<file path="src/rtl/screen_write_arbiter_if.sv">
// Write-port bundle between the image generator / CPU sources and the screen memory.
interface screen_write_arbiter_if #(
  parameter int unsigned ADDR_W = 16,
  parameter int unsigned DATA_W = 16
) ();

  logic [ADDR_W-1:0] gen_address;
  logic              gen_load;
  logic [DATA_W-1:0] gen_out;

  logic              cpu_req;
  logic [ADDR_W-1:0] cpu_address;
  logic [DATA_W-1:0] cpu_data;
  logic              cpu_gnt;

  logic [ADDR_W-1:0] mem_address;
  logic              mem_load;
  logic [DATA_W-1:0] mem_data;

  // Source side: drives the generator stream and CPU request, observes grant and memory port.
  modport master (
    output gen_address, gen_load, gen_out,
    output cpu_req, cpu_address, cpu_data,
    input  cpu_gnt,
    input  mem_address, mem_load, mem_data
  );

  // Arbiter side.
  modport slave (
    input  gen_address, gen_load, gen_out,
    input  cpu_req, cpu_address, cpu_data,
    output cpu_gnt,
    output mem_address, mem_load, mem_data
  );

endinterface

</file>
<file path="src/rtl/screen_write_arbiter.sv">
// Screen memory write-port arbiter: generator writes are buffered in a small FIFO and
// drained one per cycle; CPU writes use req/gnt with a bounded wait before a forced grant.
module screen_write_arbiter #(
  parameter int unsigned ADDR_W     = 16,
  parameter int unsigned DATA_W     = 16,
  parameter int unsigned FIFO_DEPTH = 4,
  parameter int unsigned MAX_WAIT   = 8
) (
  input  logic                          clk,
  input  logic                          reset,
  screen_write_arbiter_if.slave         bus,
  input  logic                          clear_overflow,
  output logic [$clog2(FIFO_DEPTH):0]   fifo_level,
  output logic                          overflow
);

  localparam int unsigned PTR_W  = $clog2(FIFO_DEPTH);
  localparam int unsigned LVL_W  = PTR_W + 1;
  localparam int unsigned WAIT_W = $clog2(MAX_WAIT + 1);

  typedef struct packed {
    logic [ADDR_W-1:0] addr;
    logic [DATA_W-1:0] data;
  } entry_t;

  localparam logic [1:0] SEL_NONE = 2'd0;
  localparam logic [1:0] SEL_GEN  = 2'd1;
  localparam logic [1:0] SEL_CPU  = 2'd2;

  entry_t              fifo_mem [FIFO_DEPTH];
  logic [PTR_W-1:0]    rd_ptr;
  logic [PTR_W-1:0]    wr_ptr;
  logic [WAIT_W-1:0]   wait_cnt;

  logic [1:0]          sel_c;
  logic                fifo_empty_c;
  logic                fifo_full_c;
  logic                wait_max_c;
  logic                pop_c;
  logic                push_c;
  logic                drop_c;
  entry_t              head_c;

  // Source selection: forced CPU grant, then FIFO drain, then idle-time CPU grant.
  always_comb begin
    sel_c        = SEL_NONE;
    fifo_empty_c = (fifo_level == '0);
    fifo_full_c  = (fifo_level == LVL_W'(FIFO_DEPTH));
    wait_max_c   = (wait_cnt == WAIT_W'(MAX_WAIT));
    head_c       = fifo_mem[rd_ptr];
    if (bus.cpu_req && wait_max_c) begin
      sel_c = SEL_CPU;
    end else if (!fifo_empty_c) begin
      sel_c = SEL_GEN;
    end else if (bus.cpu_req) begin
      sel_c = SEL_CPU;
    end
    pop_c  = (sel_c == SEL_GEN);
    push_c = bus.gen_load && (!fifo_full_c || pop_c);
    drop_c = bus.gen_load && !push_c;
  end

  assign bus.cpu_gnt = (sel_c == SEL_CPU);

  // FIFO storage; contents need no reset since the pointers define validity.
  always_ff @(posedge clk) begin
    if (push_c) begin
      fifo_mem[wr_ptr] <= entry_t'({bus.gen_address, bus.gen_out});
    end
  end

  // FIFO pointers and occupancy; pointers wrap naturally at the power-of-2 depth.
  always_ff @(posedge clk or negedge reset) begin
    if (!reset) begin
      rd_ptr     <= '0;
      wr_ptr     <= '0;
      fifo_level <= '0;
    end else begin
      if (push_c) wr_ptr <= wr_ptr + PTR_W'(1);
      if (pop_c)  rd_ptr <= rd_ptr + PTR_W'(1);
      case ({push_c, pop_c})
        2'b10:   fifo_level <= fifo_level + LVL_W'(1);
        2'b01:   fifo_level <= fifo_level - LVL_W'(1);
        default: fifo_level <= fifo_level;
      endcase
    end
  end

  // CPU starvation counter: counts denied request cycles, saturating at the forced-grant point.
  always_ff @(posedge clk or negedge reset) begin
    if (!reset) begin
      wait_cnt <= '0;
    end else if (!bus.cpu_req || bus.cpu_gnt) begin
      wait_cnt <= '0;
    end else if (!wait_max_c) begin
      wait_cnt <= wait_cnt + WAIT_W'(1);
    end
  end

  // Registered memory write port; address/data hold when nothing is selected.
  always_ff @(posedge clk or negedge reset) begin
    if (!reset) begin
      bus.mem_load    <= 1'b0;
      bus.mem_address <= '0;
      bus.mem_data    <= '0;
    end else begin
      bus.mem_load <= (sel_c != SEL_NONE);
      if (sel_c == SEL_GEN) begin
        bus.mem_address <= head_c.addr;
        bus.mem_data    <= head_c.data;
      end else if (sel_c == SEL_CPU) begin
        bus.mem_address <= bus.cpu_address;
        bus.mem_data    <= bus.cpu_data;
      end
    end
  end

  // Sticky drop flag; a drop on the same edge as a clear keeps it set.
  always_ff @(posedge clk or negedge reset) begin
    if (!reset) begin
      overflow <= 1'b0;
    end else if (drop_c) begin
      overflow <= 1'b1;
    end else if (clear_overflow) begin
      overflow <= 1'b0;
    end
  end

endmodule

</file>
<file path="src/flat_wrapper.sv">
// flat-port wrapper written by rule: the top's interface ports become plain ports
module screen_write_arbiter_flat 
#(
  parameter int unsigned ADDR_W     = 16,
  parameter int unsigned DATA_W     = 16,
  parameter int unsigned FIFO_DEPTH = 4,
  parameter int unsigned MAX_WAIT   = 8
)
  (clk, reset, clear_overflow, fifo_level, overflow, bus_gen_address, bus_gen_load, bus_gen_out, bus_cpu_req, bus_cpu_address, bus_cpu_data, bus_cpu_gnt, bus_mem_address, bus_mem_load, bus_mem_data);
  screen_write_arbiter_if #(.ADDR_W(ADDR_W), .DATA_W(DATA_W)) bus_i ();
  input  logic clk;
  input  logic reset;
  input  logic clear_overflow;
  output logic [$clog2(FIFO_DEPTH):0] fifo_level;
  output logic overflow;
  input wire logic [$bits(bus_i.gen_address)-1:0] bus_gen_address;
  input wire logic [$bits(bus_i.gen_load)-1:0] bus_gen_load;
  input wire logic [$bits(bus_i.gen_out)-1:0] bus_gen_out;
  input wire logic [$bits(bus_i.cpu_req)-1:0] bus_cpu_req;
  input wire logic [$bits(bus_i.cpu_address)-1:0] bus_cpu_address;
  input wire logic [$bits(bus_i.cpu_data)-1:0] bus_cpu_data;
  output wire logic [$bits(bus_i.cpu_gnt)-1:0] bus_cpu_gnt;
  output wire logic [$bits(bus_i.mem_address)-1:0] bus_mem_address;
  output wire logic [$bits(bus_i.mem_load)-1:0] bus_mem_load;
  output wire logic [$bits(bus_i.mem_data)-1:0] bus_mem_data;
  assign bus_i.gen_address = bus_gen_address;
  assign bus_i.gen_load = bus_gen_load;
  assign bus_i.gen_out = bus_gen_out;
  assign bus_i.cpu_req = bus_cpu_req;
  assign bus_i.cpu_address = bus_cpu_address;
  assign bus_i.cpu_data = bus_cpu_data;
  assign bus_cpu_gnt = bus_i.cpu_gnt;
  assign bus_mem_address = bus_i.mem_address;
  assign bus_mem_load = bus_i.mem_load;
  assign bus_mem_data = bus_i.mem_data;
  screen_write_arbiter #(.ADDR_W(ADDR_W), .DATA_W(DATA_W), .FIFO_DEPTH(FIFO_DEPTH), .MAX_WAIT(MAX_WAIT)) u_core (.clk(clk), .reset(reset), .bus(bus_i), .clear_overflow(clear_overflow), .fifo_level(fifo_level), .overflow(overflow));
endmodule
</file>
<file path="config.mk">
export PLATFORM = asap7
export DESIGN_NAME = screen_write_arbiter_flat
export DESIGN_NICKNAME = d
export VERILOG_FILES = /design/src/rtl/screen_write_arbiter_if.sv /design/src/rtl/screen_write_arbiter.sv /design/src/flat_wrapper.sv
export SDC_FILE = /design/constraint.sdc
export NUM_CORES = 1
export LEC_CHECK = 0
export BUFFER_PORTS_ARGS = -buffer_cell BUFx2_ASAP7_75t_R
export CORE_UTILIZATION = 40
export CORNER = BC
export CTS_CLUSTER_SIZE = 20
export DETAILED_ROUTE_END_ITERATION = 16
export GPL_ROUTABILITY_DRIVEN = 0
export SYNTH_ARGS = -nofsm -noshare
export SYNTH_HDL_FRONTEND = slang
export SYNTH_SLANG_ARGS = --single-unit
export TNS_END_PERCENT = 1
</file>
<file path="constraint.sdc">
# times in ps, capacitances in fF
create_clock -name clk -period 250 [get_ports clk]
set_input_delay 12.5 -clock clk [delete_from_list [all_inputs] [get_ports clk]]
set_output_delay 12.5 -clock clk [all_outputs]
set_load 2 [all_outputs]
</file>
==> results of run 1 <==
[repair_timing]
action | CTS | global route
hold buffers | 244 | 18
endpoints found under the setup margin | 1 | 0
gates resized for setup | 1 | 0
endpoints found under the hold margin | 206 | 10
setup buffers | 0 | 0
[per-layer routing]
layer	GRT usage [%]	wire length (um)
M7	0	0
M6	0	0
M5	2.07	72
M4	2.58	278
M3	18.6	1500
M2	23.5	1340
[metrics by stage]
| stage | power, mW | area, um^2 | hold WS, ps |
|---|---|---|---|
| after floorplan | 4.04 | 135 | -4.40 |
| after detailed placement | 4.41 | 143 | 29.4 |
| after CTS | 5.53 | 166 | -26.2 |
| final | 5.53 | 168 | 1.72 |
| after global routing | 5.71 | 168 | 0.0674 |
| after global placement | 4.39 | 143 | 29.2 |
[cells in the final DEF, fill, tap and decap left out, types with 6 or more instances in the layout]
cell and instances:
BUFx3 36, AND2x2 35, BUFx2 370, DFFASRHQNx1 45, INVx1 141, BUFx6f 6
AOI21x1 96, BUFx10 16, AO221x1 32, AND3x1 8, NAND2x1 69, OA211x2 129
OR3x1 6, TIEHIx1 45, DFFHQNx1 128, AOI211x1 96, XNOR2x2 7, AO21x1 36
[cells by family (layout without fill, tap and decap cells)]
logic type | count (synthesis) | count (layout) | share of synthesized area (%)
flops | 173 | 173 | 40.9
simple gates | 127 | 127 | 8.55
compound gates | 398 | 398 | 39.1
buf+inv | 238 | 584 | 10.5
other cells | 1 | 45 | 0.0329
xor+xnor | 8 | 8 | 0.964
[worst min-delay path by stage]
| stage | start | endpoint | slack [ps] |
|---|---|---|---|
| after global routing | bus_gen_address[11] | u_core.fifo_mem[3][27] | 0.07 |
| after floorplan | reset | u_core.bus.mem_address[0] | -4 |
| after global placement | clear_overflow | u_core.overflow | 29 |
| after CTS | bus_cpu_data[12] | u_core.bus.mem_data[12] | -26 |
| final | bus_gen_address[13] | u_core.fifo_mem[1][29] | 2 |
| after detailed placement | clear_overflow | u_core.overflow | 29 |
[power by group through the flow]
stage	registers, mW	clock network [mW]	logic (mW)
4_1_cts	2.26	0.987	2.28
3_3_place_gp	2.29	0	2.10
6_report	2.26	0.980	2.29
5_1_grt	2.29	1.01	2.41
2_1_floorplan	2.25	0	1.80
3_5_place_dp	2.29	0	2.12
[cell type report]
type	count	area, um^2	share of cell area (%)
Tap cell	134	3.91	2.33
Timing Repair Buffer	410	30.9	18.4
Multi-Input combinational cell	533	64.8	38.7
Inverter	142	6.23	3.71
Clock buffer	26	5.00	2.98
Tie cell	45	1.97	1.17
Sequential cell	173	54.4	32.4
Clock inverter	6	0.510	0.304
[sequential cells by signal, summed over array words and instances, names as in the netlist]
signal and count:
u_core.overflow 1, u_core.fifo_mem 128, u_core.rd_ptr 2, u_core.bus.mem_data 16, u_core.wait_cnt 4, u_core.bus.mem_address 16
u_core.wr_ptr 2, u_core.fifo_level 3, u_core.bus.mem_load 1
[tightest hold or removal path, delay by kind of cell]
kind / cells / cell delay (ps)
buffers and inverters: 4 / 50
AO/OA/AOI/OAI: 2 / 15
==> run metrics, run 1 <==
Final TNS setup=0 ps; Power per Cell Area=33,000 nW/um^2; Detail Route Antenna Nets=0; WL/cell=2.18 um; DP Wirelength=1960 um; combinational share of power=41.4%; synth cell count leaders=INVx1, OA211x2, DFFHQNx1; Clock Sinks=173; final worst-path setup slack=9.88 ps; ys flop type=DFFHQNx1; CTS Buf Count=17; worst slack at placement=38.7 ps; Switch Pwr=1.87 mW; Clk pin slew, worst setup/hold paths=13 ps; Synth cell types=29; reg2reg setup slack=19 ps; worst r2r dst=u_core.fifo_mem[1][28]; max-cap violations=0; Worst Hold Class=input pin to flop; top cells by area, synth=DFFHQNx1, DFFASRHQNx1, AOI211x1; Residual DRC=0; share of layout cells above drive strength 1=47.0%; critical-path cell list=NAND2x1 -> OR4x2 -> NAND2x2 -> AND2x2 -> BUFx2; Clock Path Buffers=2; grt total ovfl=0; Initial Utilization=40.4%; clock share of power=17.7%; internal power=3.67 mW; WP buf/inv=1; delay-heaviest family, CP=simple AND/OR/NAND/NOR gates; count leader, synth=INVx1; Root Buffer=BUFx4; CTS tree=done; CORE AREA=329 um^2; Hold Crit Depth=6; worst r2r src=u_core.wait_cnt[0]; Final Hold Fails=0; n_diodes=0; skew final=6.16 ps; fmax=4160 MHz; Filler Cells Inserted=1,755; status=complete, no violations; worst-skew pair later-pin latency=65 ps; worst slew pin tran=151 ps; first-pass GRT wire length=5000 um; pin count of the biggest net entering global routing=38; leakage power=86.9 nW; IO Port Bufs=106; vias per cell=7.09; maximum vdd drop=8.53 mV; DP Cell Count=1,175; crit path DAT=228 ps; vias in the first global route=9,560; RSZ-0062 raised after global routing=false; Worst Reg-to-Reg Cells=7; io pins=107; Final Slew Violations=0; crit end category=primary output; Core Util, Final=50.9%; Slew headroom=52.9%; Async SR Flop Fraction=26.0%; kind of critical path=flop to primary output; fin nets=1,391; Reg power frac=40.9%; Mapped Cells=945; Seq/Total Area, Yosys=40.9%; Setup-failing EPs final=0; crit-path max cell delay=56 ps; Post-Synthesis Cell Area=133 um^2; Yosys top cell area share=28.1%; Die ar.=410 um^2; non-filler cells, final=1,469; mean post-synth cell area=0.141 um^2; Synth-to-Final Area Change=26.0%; Crit path required time=238 ps; CP max-delay cell=DFFASRHQNx1; via count=10,400; Net Sw Frac=33.7%; Synth Warn #=1; WL final=3200 um; Synth area leader=DFFHQNx1; Die Height=20.2 um; H-tree depth=4; Starting DRT DRC Count=231; CP endpoint=bus_cpu_gnt; WP depth=5; Critical Path Source=u_core.wait_cnt[1]; Tmin final=240 ps; synthesis-stage register bit count=173; Detailed Routing Iterations Pass 1=4; critical path startpoint category=flop; Tcrit/Tclk final=96.0%; worst-path fanout max=10; Global Route Usage Sum=9.59%; Die Span X=20.2 um; # rows=67
(Power assumes the default switching activity.)
==> run 2, diff against run 1 <==
--- a/config.mk
+++ b/config.mk
@@ -5,12 +5,15 @@
 export SDC_FILE = /design/constraint.sdc
 export NUM_CORES = 1
 export LEC_CHECK = 0
+export ABC_AREA = 1
 export BUFFER_PORTS_ARGS = -buffer_cell BUFx2_ASAP7_75t_R
 export CORE_UTILIZATION = 40
 export CORNER = BC
+export CTS_BUF_LIST = BUFx2_ASAP7_75t_R BUFx4_ASAP7_75t_R BUFx8_ASAP7_75t_R
 export CTS_CLUSTER_SIZE = 20
 export DETAILED_ROUTE_END_ITERATION = 16
 export GPL_ROUTABILITY_DRIVEN = 0
+export PLACE_DENSITY = 0.7
 export SYNTH_ARGS = -nofsm -noshare
 export SYNTH_HDL_FRONTEND = slang
 export SYNTH_SLANG_ARGS = --single-unit
==> run 2 against run 1 <==
Effect of this change:
- final area decreased by 8.7%
- critical endpoint is now u_core.fifo_mem[1][9]
- final cell count decreased by 4.1%
- worst setup slack improved by 1.8 ps
- global-route usage decreased by 1.5 points
- total power increased by 13%
- critical path type is now flop to flop
- sequential power increased by 4%
- register-to-register slack got worse by 7 ps
- sequential cell count unchanged
- clock skew decreased by 1.5 ps
- sequential share of layout area increased by 3.1 points
==> run metrics, run 2 <==
crit end category=flop (was primary output); WL/cell=1.75 um (was 2.18 um); DP Wirelength=1540 um (was 1960 um); final design instance area without fill=153 um^2 (was 168 um^2); Root Buffer=BUFx4 (unchanged); mean post-synth cell area=0.136 um^2 (was 0.141 um^2); top cells by area, synth=DFFHQNx1, DFFASRHQNx1, AO21x1 (was DFFHQNx1, DFFASRHQNx1, AOI211x1); DP Cell Count=1,112 (was 1,175); Synth area leader=DFFHQNx1 (unchanged); n_diodes=0 (unchanged); fin nets=1,339 (was 1,391); Starting DRT DRC Count=212 (was 231); most frequent cells in the layout=BUFx2, AO21x1, DFFHQNx1 (was BUFx2, INVx1, OA211x2); Die ar.=368 um^2 (was 410 um^2); Seq/Total Area, Yosys=46.0% (was 40.9%); final worst-path setup slack=11.7 ps (was 9.88 ps); Tmin final=238 ps (was 240 ps); synthesis-stage register bit count=173 (unchanged); Power per Cell Area=40,800 nW/um^2 (was 33,000 nW/um^2); io pins=107 (unchanged); grt total ovfl=0 (unchanged); vias in the first global route=8,392 (was 9,560); # rows=63 (was 67); maximum vdd drop=12.3 mV (was 8.53 mV); Die Span X=19.2 um (was 20.2 um); count leader, synth=AO21x1 (was INVx1); CTS tree=done (unchanged); IO Port Bufs=106 (unchanged); Die Height=19.2 um (was 20.2 um); CORE AREA=291 um^2 (was 329 um^2); Crit path required time=301 ps (was 238 ps); H-tree depth=4 (unchanged); Regs by FF count=u_core.fifo_mem x128, u_core.bus.mem_address x16, u_core.bus.mem_data x16 (unchanged); vias per cell=6.44 (was 7.09); Initial Utilization=40.6% (was 40.4%); Core Util, Final=52.6% (was 50.9%); Slew headroom=48.4% (was 52.9%); crit path DAT=289 ps (was 228 ps); Mapped Cells=870 (was 945); Async SR Flop Fraction=26.0% (unchanged); Clock Sinks=173 (unchanged); Tcrit/Tclk final=95.3% (was 96.0%); critical path startpoint category=flop (unchanged); first-pass GRT wire length=3870 um (was 5000 um); Largest register FFs=128 (unchanged); non-filler cells, final=1,409 (was 1,469); CP most frequent cell=NAND2x1; hold slack=3.28 ps (was 1.72 ps); WL final=2460 um (was 3200 um); commonest non-fill, non-tap cell in the layout=BUFx2 (unchanged); via count=9,071 (was 10,400); Synth-to-Final Area Change=29.5% (was 26.0%); Total Power=6.24 mW (was 5.53 mW); fmax=4200 MHz (was 4160 MHz); Final Slew Violations=0 (unchanged); Clock Path Buffers=2 (unchanged); Worst Hold Class=input pin to flop (unchanged); Filler Cells Inserted=1,479 (was 1,755); Reg with most FFs=u_core.fifo_mem (unchanged); Final TNS setup=0 ps (unchanged); leakage power=85.5 nW (was 86.9 nW); critical-path cell list=NAND2x1 -> NOR3x1 -> AOI21x1 -> NAND2x2 -> BUFx6f -> NAND2x1 -> OA21x2 -> BUFx2 (was NAND2x1 -> OR4x2 -> NAND2x2 -> AND2x2 -> BUFx2); Detail Route Antenna Nets=0 (unchanged); kind of critical path=flop to flop (was flop to primary output); worst-skew pair later-pin latency=61 ps (was 65 ps); Synth Warn #=1 (unchanged); status=complete, no violations (unchanged); skew final=4.68 ps (was 6.16 ps); worst slew pin tran=165 ps (was 151 ps); share of layout cells above drive strength 1=38.7% (was 47.0%); max-cap violations=0 (unchanged); worst-path fanout max=38 (was 10); Post-Synthesis Cell Area=118 um^2 (was 133 um^2); synth cell count leaders=AO21x1, DFFHQNx1, OAI21x1 (was INVx1, OA211x2, DFFHQNx1); Synth cell types=25 (was 29); Detailed Routing Iterations Pass 1=4 (unchanged); ys flop type=DFFHQNx1 (unchanged); Final Hold Fails=0 (unchanged); Residual DRC=0 (unchanged); crit-path max cell delay=51 ps (was 56 ps); placed cell areas=129 um^2 (was 143 um^2); CTS Buf Count=17 (unchanged); worst slack at placement=25.9 ps (was 38.7 ps); Global Route Usage Sum=8.12% (was 9.59%); Setup-failing EPs final=0 (unchanged); RSZ-0062 raised after global routing=false (unchanged); Clk pin slew, worst setup/hold paths=17 ps (was 13 ps); Yosys top cell area share=31.6% (was 28.1%); CP max-delay cell=DFFASRHQNx1 (unchanged); pin count of the biggest net entering global routing=46 (was 38)
==> run 2: cell count changes after synthesis, moves of 38 or more <==
| cell | delta |
|---|---|
| OA211x2 | -129 |
| AO21x1 | +124 |
| AOI211x1 | -96 |
| OAI21x1 | +96 |
| AOI21x1 | -94 |
| AND3x1 | +49 |
| INVx1 | -46 |
| BUFx2 | -38 |
==> run 2: cell families after synthesis <==
family	count (synthesis)	synth area share [%]
buffers and inverters	158	7.93
DFF	173	46.0
and+or+nand+nor	211	17.0
AOI/OAI and AO/OA	319	28.0
xor gates and xnor gates	8	1.08
other	1	0.0370
==> run 2: worst max-delay path: cells and delay by family, from the launching register on <==
family / cells / cell delay, ps
AO/OA/AOI/OAI: 2 / 45
AND/OR/NAND/NOR: 4 / 68
flip-flops: 1 / 51
buffers and inverters: 2 / 33
==> run 2: layout make-up <==
class / instances / area (um^2) / area share (%)
Sequential cell: 173 / 54.4 / 35.5
Clock inverter: 12 / 1.06 / 0.695
Timing Repair Buffer: 399 / 30.0 / 19.6
Tap cell: 126 / 3.67 / 2.40
Tie cell: 45 / 1.97 / 1.29
Multi-Input combinational cell: 538 / 54.5 / 35.6
Inverter: 96 / 4.24 / 2.77
Clock buffer: 20 / 3.32 / 2.17
==> run 2: worst paths after layout <==
kind / to / slack (ps) / depth (start not counted) / start
worst max-delay path: u_core.fifo_mem[1][9] / 12 / 8 / u_core.wait_cnt[0]
worst min-delay path: u_core.overflow / 3 / 5 / bus_gen_load
worst max register to register: u_core.fifo_mem[1][9] / 12 / 8 / u_core.wait_cnt[0]
worst min register to register: u_core.fifo_mem[2][27] / 34 / 1 / u_core.fifo_mem[2][27]
max in group asynchronous: u_core.bus.mem_data[14] / 180 / 4 / reset
min in group asynchronous: u_core.bus.mem_data[11] / 8 / 3 / reset
==> run 2: report_power, final <==
part | leakage, nW | total [mW] | internal (mW) | switching (mW)
Combinational | 57.0 | 3.12 | 1.60 | 1.52
Sequential | 24.9 | 2.34 | 1.98 | 0.362
Clock | 3.66 | 0.781 | 0.371 | 0.410
==> run 2: per-layer routing <==
metal | GRT usage [%] | up-vias | routed length (um)
M1 | - | 3631 | -
M2 | 18.6 | 4937 | 986
M3 | 16.8 | 428 | 1210
M4 | 2.10 | 75 | 201
M5 | 2.05 | 0 | 66
M6 | 0 | 0 | 0
M7 | 0 | - | 0
==> run 2: timing repair <==
item	in CTS	in global routing
setup endpoints to repair	0	1
resized for setup	0	2
setup buffers	0	2
endpoints found under the hold margin	212	69
hold buffers	230	33
